**config.mk**
```make
export PLATFORM = asap7
export DESIGN_NAME = uart_rx_param
export DESIGN_NICKNAME = d
export VERILOG_FILES = /design/src/rtl/uart_rx_param.sv
export SDC_FILE = /design/constraint.sdc
export NUM_CORES = 1
export LEC_CHECK = 0
export CAP_MARGIN = 20
export CELL_PAD_IN_SITES_DETAIL_PLACEMENT = 1
export CELL_PAD_IN_SITES_GLOBAL_PLACEMENT = 1
export CORE_ASPECT_RATIO = 1.25
export CORE_MARGIN = 1
export CORE_UTILIZATION = 38
export CORNER = BC
export CTS_CLUSTER_SIZE = 14
export DETAILED_ROUTE_END_ITERATION = 10
export DONT_BUFFER_PORTS = 1
export PLACE_DENSITY = 0.69
export SYNTH_ARGS = -nofsm -noshare
export SYNTH_HDL_FRONTEND = slang
export SYNTH_SLANG_ARGS = --single-unit
```
**constraint.sdc**
```tcl
# times in ps, capacitances in fF
create_clock -name clk -period 405 [get_ports clk]
set_input_delay 0 -clock clk [delete_from_list [all_inputs] [get_ports clk]]
set_output_delay 0 -clock clk [all_outputs]
set_load 5 [all_outputs]
```
**src/rtl/uart_rx_param.sv**
```systemverilog
// uart_rx_param: oversampling UART receiver with majority-vote sampling, break and overrun
// detection, feeding a valid/ready frame FIFO.
module uart_rx_param #(
  parameter int DATA_BITS       = 8,
  parameter int PARITY_MODE     = 0,
  parameter int STOP_BITS       = 1,
  parameter int OVERSAMPLE_RATE = 16,
  parameter int SYSTEM_CLK      = 10000000,
  parameter int BAUD_RATE       = 9600,
  parameter int FLOPS           = 2,
  parameter int FIFO_DEPTH      = 8
) (
  input  logic                          clk,
  input  logic                          reset,
  input  logic                          rx_i_data,
  input  logic                          m_ready,
  output logic                          m_valid,
  output logic [DATA_BITS-1:0]          m_data,
  output logic                          m_parity_err,
  output logic                          m_frame_err,
  output logic                          m_break,
  output logic                          overrun,
  output logic [$clog2(FIFO_DEPTH):0]   fifo_level
);
  localparam int DIV = SYSTEM_CLK / (BAUD_RATE * OVERSAMPLE_RATE);
  localparam int CW  = $clog2(DIV + 1);
  localparam int MID = OVERSAMPLE_RATE / 2;
  localparam int TW  = $clog2(OVERSAMPLE_RATE);
  localparam int BW  = $clog2(DATA_BITS);
  localparam int AW  = $clog2(FIFO_DEPTH);
  localparam int EW  = DATA_BITS + 3;

  typedef enum logic [2:0] {IDLE, START, DATA, PARITY, STOP, BRK} state_t;

  state_t              state_q, state_d;
  logic [FLOPS-1:0]    sync_q, sync_d;
  logic [CW-1:0]       cnt_q, cnt_d;
  logic [TW-1:0]       tcnt_q, tcnt_d;
  logic [BW-1:0]       bit_q, bit_d;
  logic [DATA_BITS-1:0] shreg_q, shreg_d;
  logic                s0_q, s0_d, s1_q, s1_d, par_q, par_d, perr_q, perr_d;
  logic                ferr_q, ferr_d, stp_q, stp_d, push_q, push_d, ovr_q, ovr_d;
  logic [EW-1:0]       entry_q, entry_d;
  logic [AW-1:0]       wr_q, wr_d, rd_q, rd_d;
  logic [AW:0]         count_q, count_d;
  logic [EW-1:0]       mem [FIFO_DEPTH];
  logic                rx_s, tick, vote, at_vote, ferr_n, brk, full, pop, wr;

  assign rx_s    = sync_q[FLOPS-1];
  assign tick    = cnt_q == CW'(DIV - 1);
  assign vote    = (s0_q & s1_q) | (s0_q & rx_s) | (s1_q & rx_s);
  assign at_vote = tick && tcnt_q == TW'(MID + 1);
  assign ferr_n  = ferr_q | ~vote;
  assign brk     = ~|shreg_q & ~par_q & ferr_n;

  always_comb begin
    sync_d  = {sync_q[FLOPS-2:0], rx_i_data};
    cnt_d   = tick ? '0 : cnt_q + 1'b1;
    state_d = state_q;
    tcnt_d  = tcnt_q;
    bit_d   = bit_q;
    shreg_d = shreg_q;
    s0_d    = s0_q;
    s1_d    = s1_q;
    par_d   = par_q;
    perr_d  = perr_q;
    ferr_d  = ferr_q;
    stp_d   = stp_q;
    push_d  = 1'b0;
    entry_d = entry_q;
    if (tick) begin
      tcnt_d = (tcnt_q == TW'(OVERSAMPLE_RATE - 1)) ? '0 : tcnt_q + 1'b1;
      s0_d   = (tcnt_q == TW'(MID - 1)) ? rx_s : s0_q;
      s1_d   = (tcnt_q == TW'(MID)) ? rx_s : s1_q;
    end
    case (state_q)
      IDLE: if (tick && !rx_s) begin
        state_d = START;
        tcnt_d  = '0;
      end
      START: if (at_vote) begin
        state_d = vote ? IDLE : DATA;
        bit_d   = '0;
        par_d   = 1'b0;
        perr_d  = 1'b0;
        ferr_d  = 1'b0;
        stp_d   = 1'b0;
      end
      DATA: if (at_vote) begin
        shreg_d = {vote, shreg_q[DATA_BITS-1:1]};
        bit_d   = bit_q + 1'b1;
        if (bit_q == BW'(DATA_BITS - 1)) state_d = (PARITY_MODE != 0) ? PARITY : STOP;
      end
      PARITY: if (at_vote) begin
        par_d   = vote;
        perr_d  = ^shreg_q ^ vote ^ (PARITY_MODE == 1);
        state_d = STOP;
      end
      STOP: if (at_vote) begin
        ferr_d = ferr_n;
        stp_d  = 1'b1;
        if (stp_q == 1'(STOP_BITS - 1)) begin
          push_d  = 1'b1;
          entry_d = {brk, ferr_n, perr_q, shreg_q};
          // a break holds off new starts until the line has gone idle again
          state_d = brk ? BRK : IDLE;
        end
      end
      BRK: if (rx_s) state_d = IDLE;
      default: state_d = IDLE;
    endcase
  end

  always_comb begin
    full    = count_q == (AW+1)'(FIFO_DEPTH);
    pop     = m_valid & m_ready;
    wr      = push_q & (~full | pop);
    wr_d    = wr_q + AW'(wr);
    rd_d    = rd_q + AW'(pop);
    count_d = count_q + (AW+1)'(wr) - (AW+1)'(pop);
    ovr_d   = push_q & full & ~pop;
  end

  always_ff @(posedge clk or negedge reset) begin
    if (!reset) begin
      sync_q  <= '1;
      cnt_q   <= '0;
      state_q <= IDLE;
      tcnt_q  <= '0;
      bit_q   <= '0;
      shreg_q <= '0;
      s0_q    <= 1'b1;
      s1_q    <= 1'b1;
      par_q   <= 1'b0;
      perr_q  <= 1'b0;
      ferr_q  <= 1'b0;
      stp_q   <= 1'b0;
      push_q  <= 1'b0;
      entry_q <= '0;
      wr_q    <= '0;
      rd_q    <= '0;
      count_q <= '0;
      ovr_q   <= 1'b0;
    end else begin
      sync_q  <= sync_d;
      cnt_q   <= cnt_d;
      state_q <= state_d;
      tcnt_q  <= tcnt_d;
      bit_q   <= bit_d;
      shreg_q <= shreg_d;
      s0_q    <= s0_d;
      s1_q    <= s1_d;
      par_q   <= par_d;
      perr_q  <= perr_d;
      ferr_q  <= ferr_d;
      stp_q   <= stp_d;
      push_q  <= push_d;
      entry_q <= entry_d;
      wr_q    <= wr_d;
      rd_q    <= rd_d;
      count_q <= count_d;
      ovr_q   <= ovr_d;
    end
  end

  always_ff @(posedge clk) if (wr) mem[wr_q] <= entry_q;

  assign m_valid    = |count_q;
  assign {m_break, m_frame_err, m_parity_err, m_data} = m_valid ? mem[rd_q] : '0;
  assign overrun    = ovr_q;
  assign fifo_level = count_q;
endmodule

```
==> flow_summary.json, run 1 <==
{
  "rows": 68,
  "drv_slew": 0,
  "grt_max_degree": 89,
  "setup_viol": 0,
  "cts_resized": 0,
  "swShare": 0.331,
  "dpl.hpwl_um": 1300,
  "vias": 6386,
  "die_y_um": 20.5,
  "crit_chain": "BUFx6f -> OA211x2 -> OR3x1 -> AND3x1",
  "clk_path_buf_depth": 2,
  "worst-setup-path-type": "reg -> out",
  "arrival_ps": 295,
  "skew_ps": 4.82,
  "clk_latency_ps": 64,
  "hold_violations": 0,
  "wl_m2_um": 791,
  "hp-class": "in -> async",
  "start_util": 0.385,
  "clock-sinks": 144,
  "synth_cells": 763,
  "die_w_um": 16.8,
  "track_usage": 0.0691,
  "nets": 810,
  "min_period_over_period": 0.730,
  "gr-total-overflow": 0,
  "routed_wl_um": 1920,
  "wl_m3_um": 1030,
  "route.detailed.drc": 0,
  "wl_per_cell_um": 2.01,
  "syn_area_per_cell_um2": 0.137,
  "ioPinCount": 21,
  "power_leakage_nw": 73.2,
  "clockRootBuffer": "BUFx4",
  "clkPwrFrac": 0.373,
  "setup.worst_path.end_class": "primary output",
  "syn_to_final_growth_pct": 9.31,
  "yosysSeqAreaShare": 0.449,
  "synthArstFlopShare": 0.389,
  "vias_per_cell": 6.69,
  "status": "finished clean",
  "gp_congestion": 0.544,
  "yosysWarnings": 1,
  "io_buffer_count": 0,
  "power_density_mw_per_mm2": 14000,
  "top_layer_used": "M5",
  "h-tree-depth": 4,
  "p_comb_frac": 0.315,
  "peakVddDrop_v": 0.00704,
  "ys.flop_type": "DFFHQNx1",
  "synth_cell_type_count": 39,
  "insertedDiodeCount": 0,
  "internal-power_mw": 1.07,
  "grt_pass1_vias": 6015,
  "cts.clk_slew.worst_paths_ps": 14,
  "grt_pass1_wl_um": 3040,
  "ys_ff_latch": 144,
  "tightest_slew_ps": 179,
  "wl_m4_um": 67,
  "whs_ps": 1.81,
  "cp_max_fo": 88,
  "finalSetupTns_ps": 0,
  "maxCapViolCount": 0,
  "p_sw_uw": 528,
  "p_seq_frac": 0.312,
  "slew_headroom": 0.440,
  "final_layout_size_suffix_gt1_frac": 0.320,
  "cts_tree": "built",
  "die-area_um2": 346,
  "firstDrtPassIters": 4,
  "cts_buffers": 17,
  "drtAntennaViolNets": 0,
  "netlist_area_um2": 104,
  "design.core.area_um2": 272,
  "rsz0062_at_grt": "no",
  "drt_iter0_drc": 109,
  "layout_min_cycle_time_ps": 295,
  "max_stage_delay_ps": 52,
  "worst_setup_path_start_kind": "register",
  "cpMaxStageDelayCell": "OA211x2",
  "critPathRequiredTime_ps": 405,
  "timing.fmax_ghz": 3.38
}
-- repair_timing --
item	4_1_cts	5_1_grt
endpoints found under the hold margin	67	0
hold buffers	22	0
setup buffers	0	0
-- final timing paths --
kind / from / end / slack (ps) / cells after the start
setup / recovery: rd_q[0]$_DFF_PN0_ / m_data[6] / 110 / 4
hold / removal: reset / s0_q$_DFFE_PN1P_ / 2 / 7
setup reg to reg: fifo_level[2]$_DFF_PN0_ / fifo_level[2]$_DFF_PN0_ / 117 / 9
hold reg to reg: sync_q[0]$_DFF_PN1_ / sync_q[1]$_DFF_PN1_ / 32 / 1
max in group asynchronous: reset / entry_q[6]$_DFFE_PN0P_ / 321 / 7
min in group clk: rx_i_data / sync_q[0]$_DFF_PN1_ / 8 / 7
-- per-stage QoR --
stage          total power, mW  area, um^2  std cells  setup slack [ps]   util
2_1_floorplan            0.968         107        818               167      -
5_1_grt                   1.64         114        954               103  0.420
3_5_place_dp              1.01         107        900               114  0.393
4_1_cts                   1.61         114        954               113  0.420
3_3_place_gp              1.01         107        900               116  0.393
6_report                  1.60         114        954               110  0.420
-- cell type report --
cell class | instances | area [um^2]
clock inverter | 5 | 0.408
tap | 136 | 3.97
multi-input combinational | 488 | 50.0
clock buffer | 27 | 5.41
fill | 1635 | 157
sequential | 144 | 46.9
timing repair buffer | 24 | 1.84
tie | 56 | 2.45
inverter | 74 | 3.25
-- synth_stat cells, drive strengths merged, types with 13 or more instances --
cell | number | area (um^2)
XNOR2 | 18 | 2.89
INV | 74 | 3.25
OA211 | 44 | 5.13
AND2 | 67 | 5.86
BUF | 56 | 4.30
AND3 | 32 | 2.80
AOI21 | 63 | 7.35
OR3 | 34 | 3.02
DFFHQN | 88 | 25.7
OR4 | 13 | 1.34
DFFASRHQN | 56 | 21.2
NAND2 | 106 | 9.27
OA21 | 57 | 5.82
-- critical path, delay by kind of cell, from the launching register on --
kind	cells	cell delay [ps]
and+or+nand+nor	2	51
DFF	1	51
AOI/OAI and AO/OA	1	52
buffers and inverters	1	29
-- power groups by stage --
| stage | combinational [mW] | clock [mW] | sequential, mW |
|---|---|---|---|
| after CTS | 0.509 | 0.604 | 0.498 |
| after floorplan | 0.466 | 0 | 0.502 |
| final | 0.503 | 0.596 | 0.497 |
| after global placement | 0.497 | 0 | 0.511 |
| after global routing | 0.524 | 0.617 | 0.498 |
| after detailed placement | 0.499 | 0 | 0.511 |
-- per-layer routing --
| metal | up-vias | track usage |
|---|---|---|
| M7 | - | 0 |
| M6 | 0 | 0 |
| M5 | 0 | 0.0170 |
| M4 | 27 | 0.0162 |
| M3 | 151 | 0.151 |
| M2 | 3650 | 0.150 |
| M1 | 2558 | - |
-- flip-flops by register name, summed over array words and instances (netlist names), 2 cells and up --
name        flops
state_q         3
mem            88
fifo_level      4
shreg_q         8
tcnt_q          4
sync_q          2
cnt_q           7
bit_q           3
wr_q            3
rd_q            3
entry_q        11
-- kinds of logic after synthesis --
logic type	synth area share
XOR/XNOR	0.0338
adder cells (fa/ha/maj)	0.00321
other	0.000419
AND/OR/NAND/NOR	0.238
buffers and inverters	0.0723
AO/OA/AOI/OAI	0.204
flip-flops	0.449
-- cell usage in the layout (no fill, tap or decap), types with 2 or more instances in the layout --
master       Yosys  routed
OR3x2            3       3
AO21x1          10      10
AOI21x1         63      63
OAI21x1          7       7
NAND2x1        106     106
AND3x1          32      32
AND2x2          67      67
OA211x2         44      44
INVx3            0       4
BUFx4f           1       5
NOR2x1           4       4
BUFx10           0      16
BUFx24           0       2
BUFx12           0       2
OR4x1           12      12
OA21x2          57      57
AOI22x1          3       3
BUFx2           47      22
OR2x2            6       6
DFFHQNx1        88      88
AOI211x1         2       2
INVx1           73      73
XOR2x2           4       4
OR5x1            2       2
OR3x1           31      31
XNOR2x2         18      18
DFFASRHQNx1     56      56
TIEHIx1          1      56
AND4x1           6       6
Power figures use the tool's default switching activity.
==> run 2: changes to the inputs <==
Clock period 405 ps to 310 ps, I/O delays scaled along.
==> run 2 against run 1 <==
Against the previous run: count of clock-buffer cells in the layout down 6; critical endpoint is now m_data[5]; hold slack better by 0.38 ps; sequential share of layout area down 0.073 points; largest cell class unchanged; setup slack worse by 87 ps; critical path type unchanged; clock power up 17%; first-iteration DRC count down 20%; critical path depth up 1.
==> flow_summary.json, run 2 (same netlist as run 1, synthesis figures left out) <==
{
  "setup.worst_path.end_class": "primary output",
  "r2r_setup_slack_ps": 65,
  "firstDrtPassIters": 3,
  "placed_cells": 909,
  "cp_max_fo": 24,
  "rr_endpoint": "bit_q[2]$_DFFE_PN0P_",
  "die_w_um": 16.8,
  "clockRootBuffer": "BUFx4",
  "drv_slew": 0,
  "vias_per_cell": 6.65,
  "design.core.area_um2": 272,
  "nets": 819,
  "clock-sinks": 144,
  "cts_setup_buffers": 0,
  "drtAntennaViolNets": 0,
  "mostFrequentLayoutCells": "NAND2x1 (106), DFFHQNx1 (88), INVx1 (73)",
  "hold_violations": 0,
  "cts_buffers": 17,
  "drt_iter0_drc": 87,
  "skew_ps": 4.83,
  "grt_pass1_vias": 6059,
  "grtUsagem2": 0.143,
  "route.detailed.drc": 0,
  "timing.fmax_ghz": 3.48,
  "syn_to_final_growth_pct": 9.50,
  "setup_viol": 0,
  "rsz0062_at_grt": "no",
  "peakVddDrop_v": 0.00597,
  "gp_congestion": 0.539,
  "clk_path_buf_depth": 2,
  "hp-class": "in -> async",
  "min_period_over_period": 0.926,
  "cts.clk_slew.worst_paths_ps": 13,
  "critPathRequiredTime_ps": 310,
  "final_common_cell": "NAND2x1",
  "die-area_um2": 346,
  "status": "finished clean",
  "layout_min_cycle_time_ps": 287,
  "fillCellCount": 1682,
  "gr-total-overflow": 0,
  "routed_wl_um": 1870,
  "arrival_ps": 287,
  "clk_latency_ps": 64,
  "insertedDiodeCount": 0,
  "stdcell_count": 963,
  "cts_tree": "built",
  "reg2reg_depth": 5,
  "finalSetupTns_ps": 0,
  "die_y_um": 20.5,
  "final_layout_size_suffix_gt1_frac": 0.328,
  "dpl.hpwl_um": 1340,
  "top_register": "mem",
  "power_density_mw_per_mm2": 17600,
  "top_regs": "mem: 88 flops, entry_q: 11 flops, shreg_q: 8 flops",
  "worst-setup-path-type": "reg -> out",
  "cp-endpoint": "m_data[5]",
  "rows": 68,
  "final_util": 0.421,
  "track_usage": 0.0674,
  "power_leakage_nw": 73.5,
  "h-tree-depth": 4,
  "use_m4": 0.0167,
  "busiest_layer": "M3",
  "maxCapViolCount": 0,
  "tightest_slew_ps": 180,
  "cp-startpoint": "rd_q[1]$_DFF_PN0_",
  "ioPinCount": 21,
  "vias": 6403,
  "worst_setup_path_start_kind": "register",
  "timing.rr.start": "cnt_q[1]$_DFF_PN0_",
  "start_util": 0.385,
  "wl_per_cell_um": 1.94,
  "slew_headroom": 0.438,
  "grt_pass1_wl_um": 3020,
  "grt_max_degree": 53,
  "largest_reg_flops": 88,
  "io_buffer_count": 0,
  "use_m3": 0.149
}
run 2: cell types whose count changed in the layout (fill, tap and decap cells not counted), sizes merged:
cell | previous run | this run
INV | 79 | 85
BUF | 51 | 54
run 2: layer usage:
metal  up-vias  routed length (um)
M7           -                   0
M6           0                   0
M5           0                  32
M4          29                  75
M3         149                1020
M2        3649                 740
M1        2576                   -
run 2: what timing repair did:
action / 4_1_cts / 5_1_grt
endpoints found under the setup margin: 0 / 0
gates resized for setup: 0 / 0
endpoints found under the hold margin: 67 / 0
hold buffers: 22 / 0
run 2: final cells by class:
| cell class | count | area (um^2) | share of cell area |
|---|---|---|---|
| clock buffer | 21 | 4.21 | 0.0368 |
| tap | 136 | 3.97 | 0.0347 |
| multi-input combinational | 488 | 50.0 | 0.437 |
| tie | 56 | 2.45 | 0.0214 |
| clock inverter | 11 | 0.904 | 0.00790 |
| sequential | 144 | 46.9 | 0.410 |
| timing repair buffer | 33 | 2.74 | 0.0240 |
| inverter | 74 | 3.25 | 0.0284 |
run 2: power by group:
| group | switching, mW | leakage (nW) | internal [mW] |
|---|---|---|---|
| combinational | 0.366 | 50.2 | 0.292 |
| sequential | 0.0310 | 18.6 | 0.625 |
| clock | 0.298 | 4.66 | 0.400 |
run 2: worst min-delay path by stage:
| stage | start | end | slack, ps | depth (start not counted) |
|---|---|---|---|---|
| 2_1_floorplan | reset | s0_q$_DFFE_PN1P_ | -26 | 0 |
| 3_3_place_gp | rx_i_data | sync_q[0]$_DFF_PN1_ | -10 | 0 |
| 3_5_place_dp | reset | sync_q[1]$_DFF_PN1_ | -10 | 0 |
| 4_1_cts | reset | s1_q$_DFFE_PN1P_ | 2 | 7 |
| 5_1_grt | reset | s0_q$_DFFE_PN1P_ | 4 | 7 |
| 6_report | reset | s0_q$_DFFE_PN1P_ | 2 | 7 |
run 2: stage by stage:
| stage | hold slack (ps) | setup WS, ps | power, mW | area [um^2] |
|---|---|---|---|---|
| floorplan | -25.8 | 72.1 | 1.26 | 107 |
| global placement | -9.92 | 69.5 | 1.33 | 108 |
| detailed placement | -10.2 | 66.2 | 1.33 | 108 |
| CTS | 2.14 | 19.2 | 2.04 | 114 |
| global route | 3.66 | 10.1 | 2.08 | 114 |
| finish | 2.19 | 22.9 | 2.01 | 114 |
run 2: critical path, stage by stage (launching register included):
cell and delay (ps):
DFFASRHQNx1 39, BUFx3 26, INVx1 52, OA211x2 51, OR3x1 23, AND3x1 24
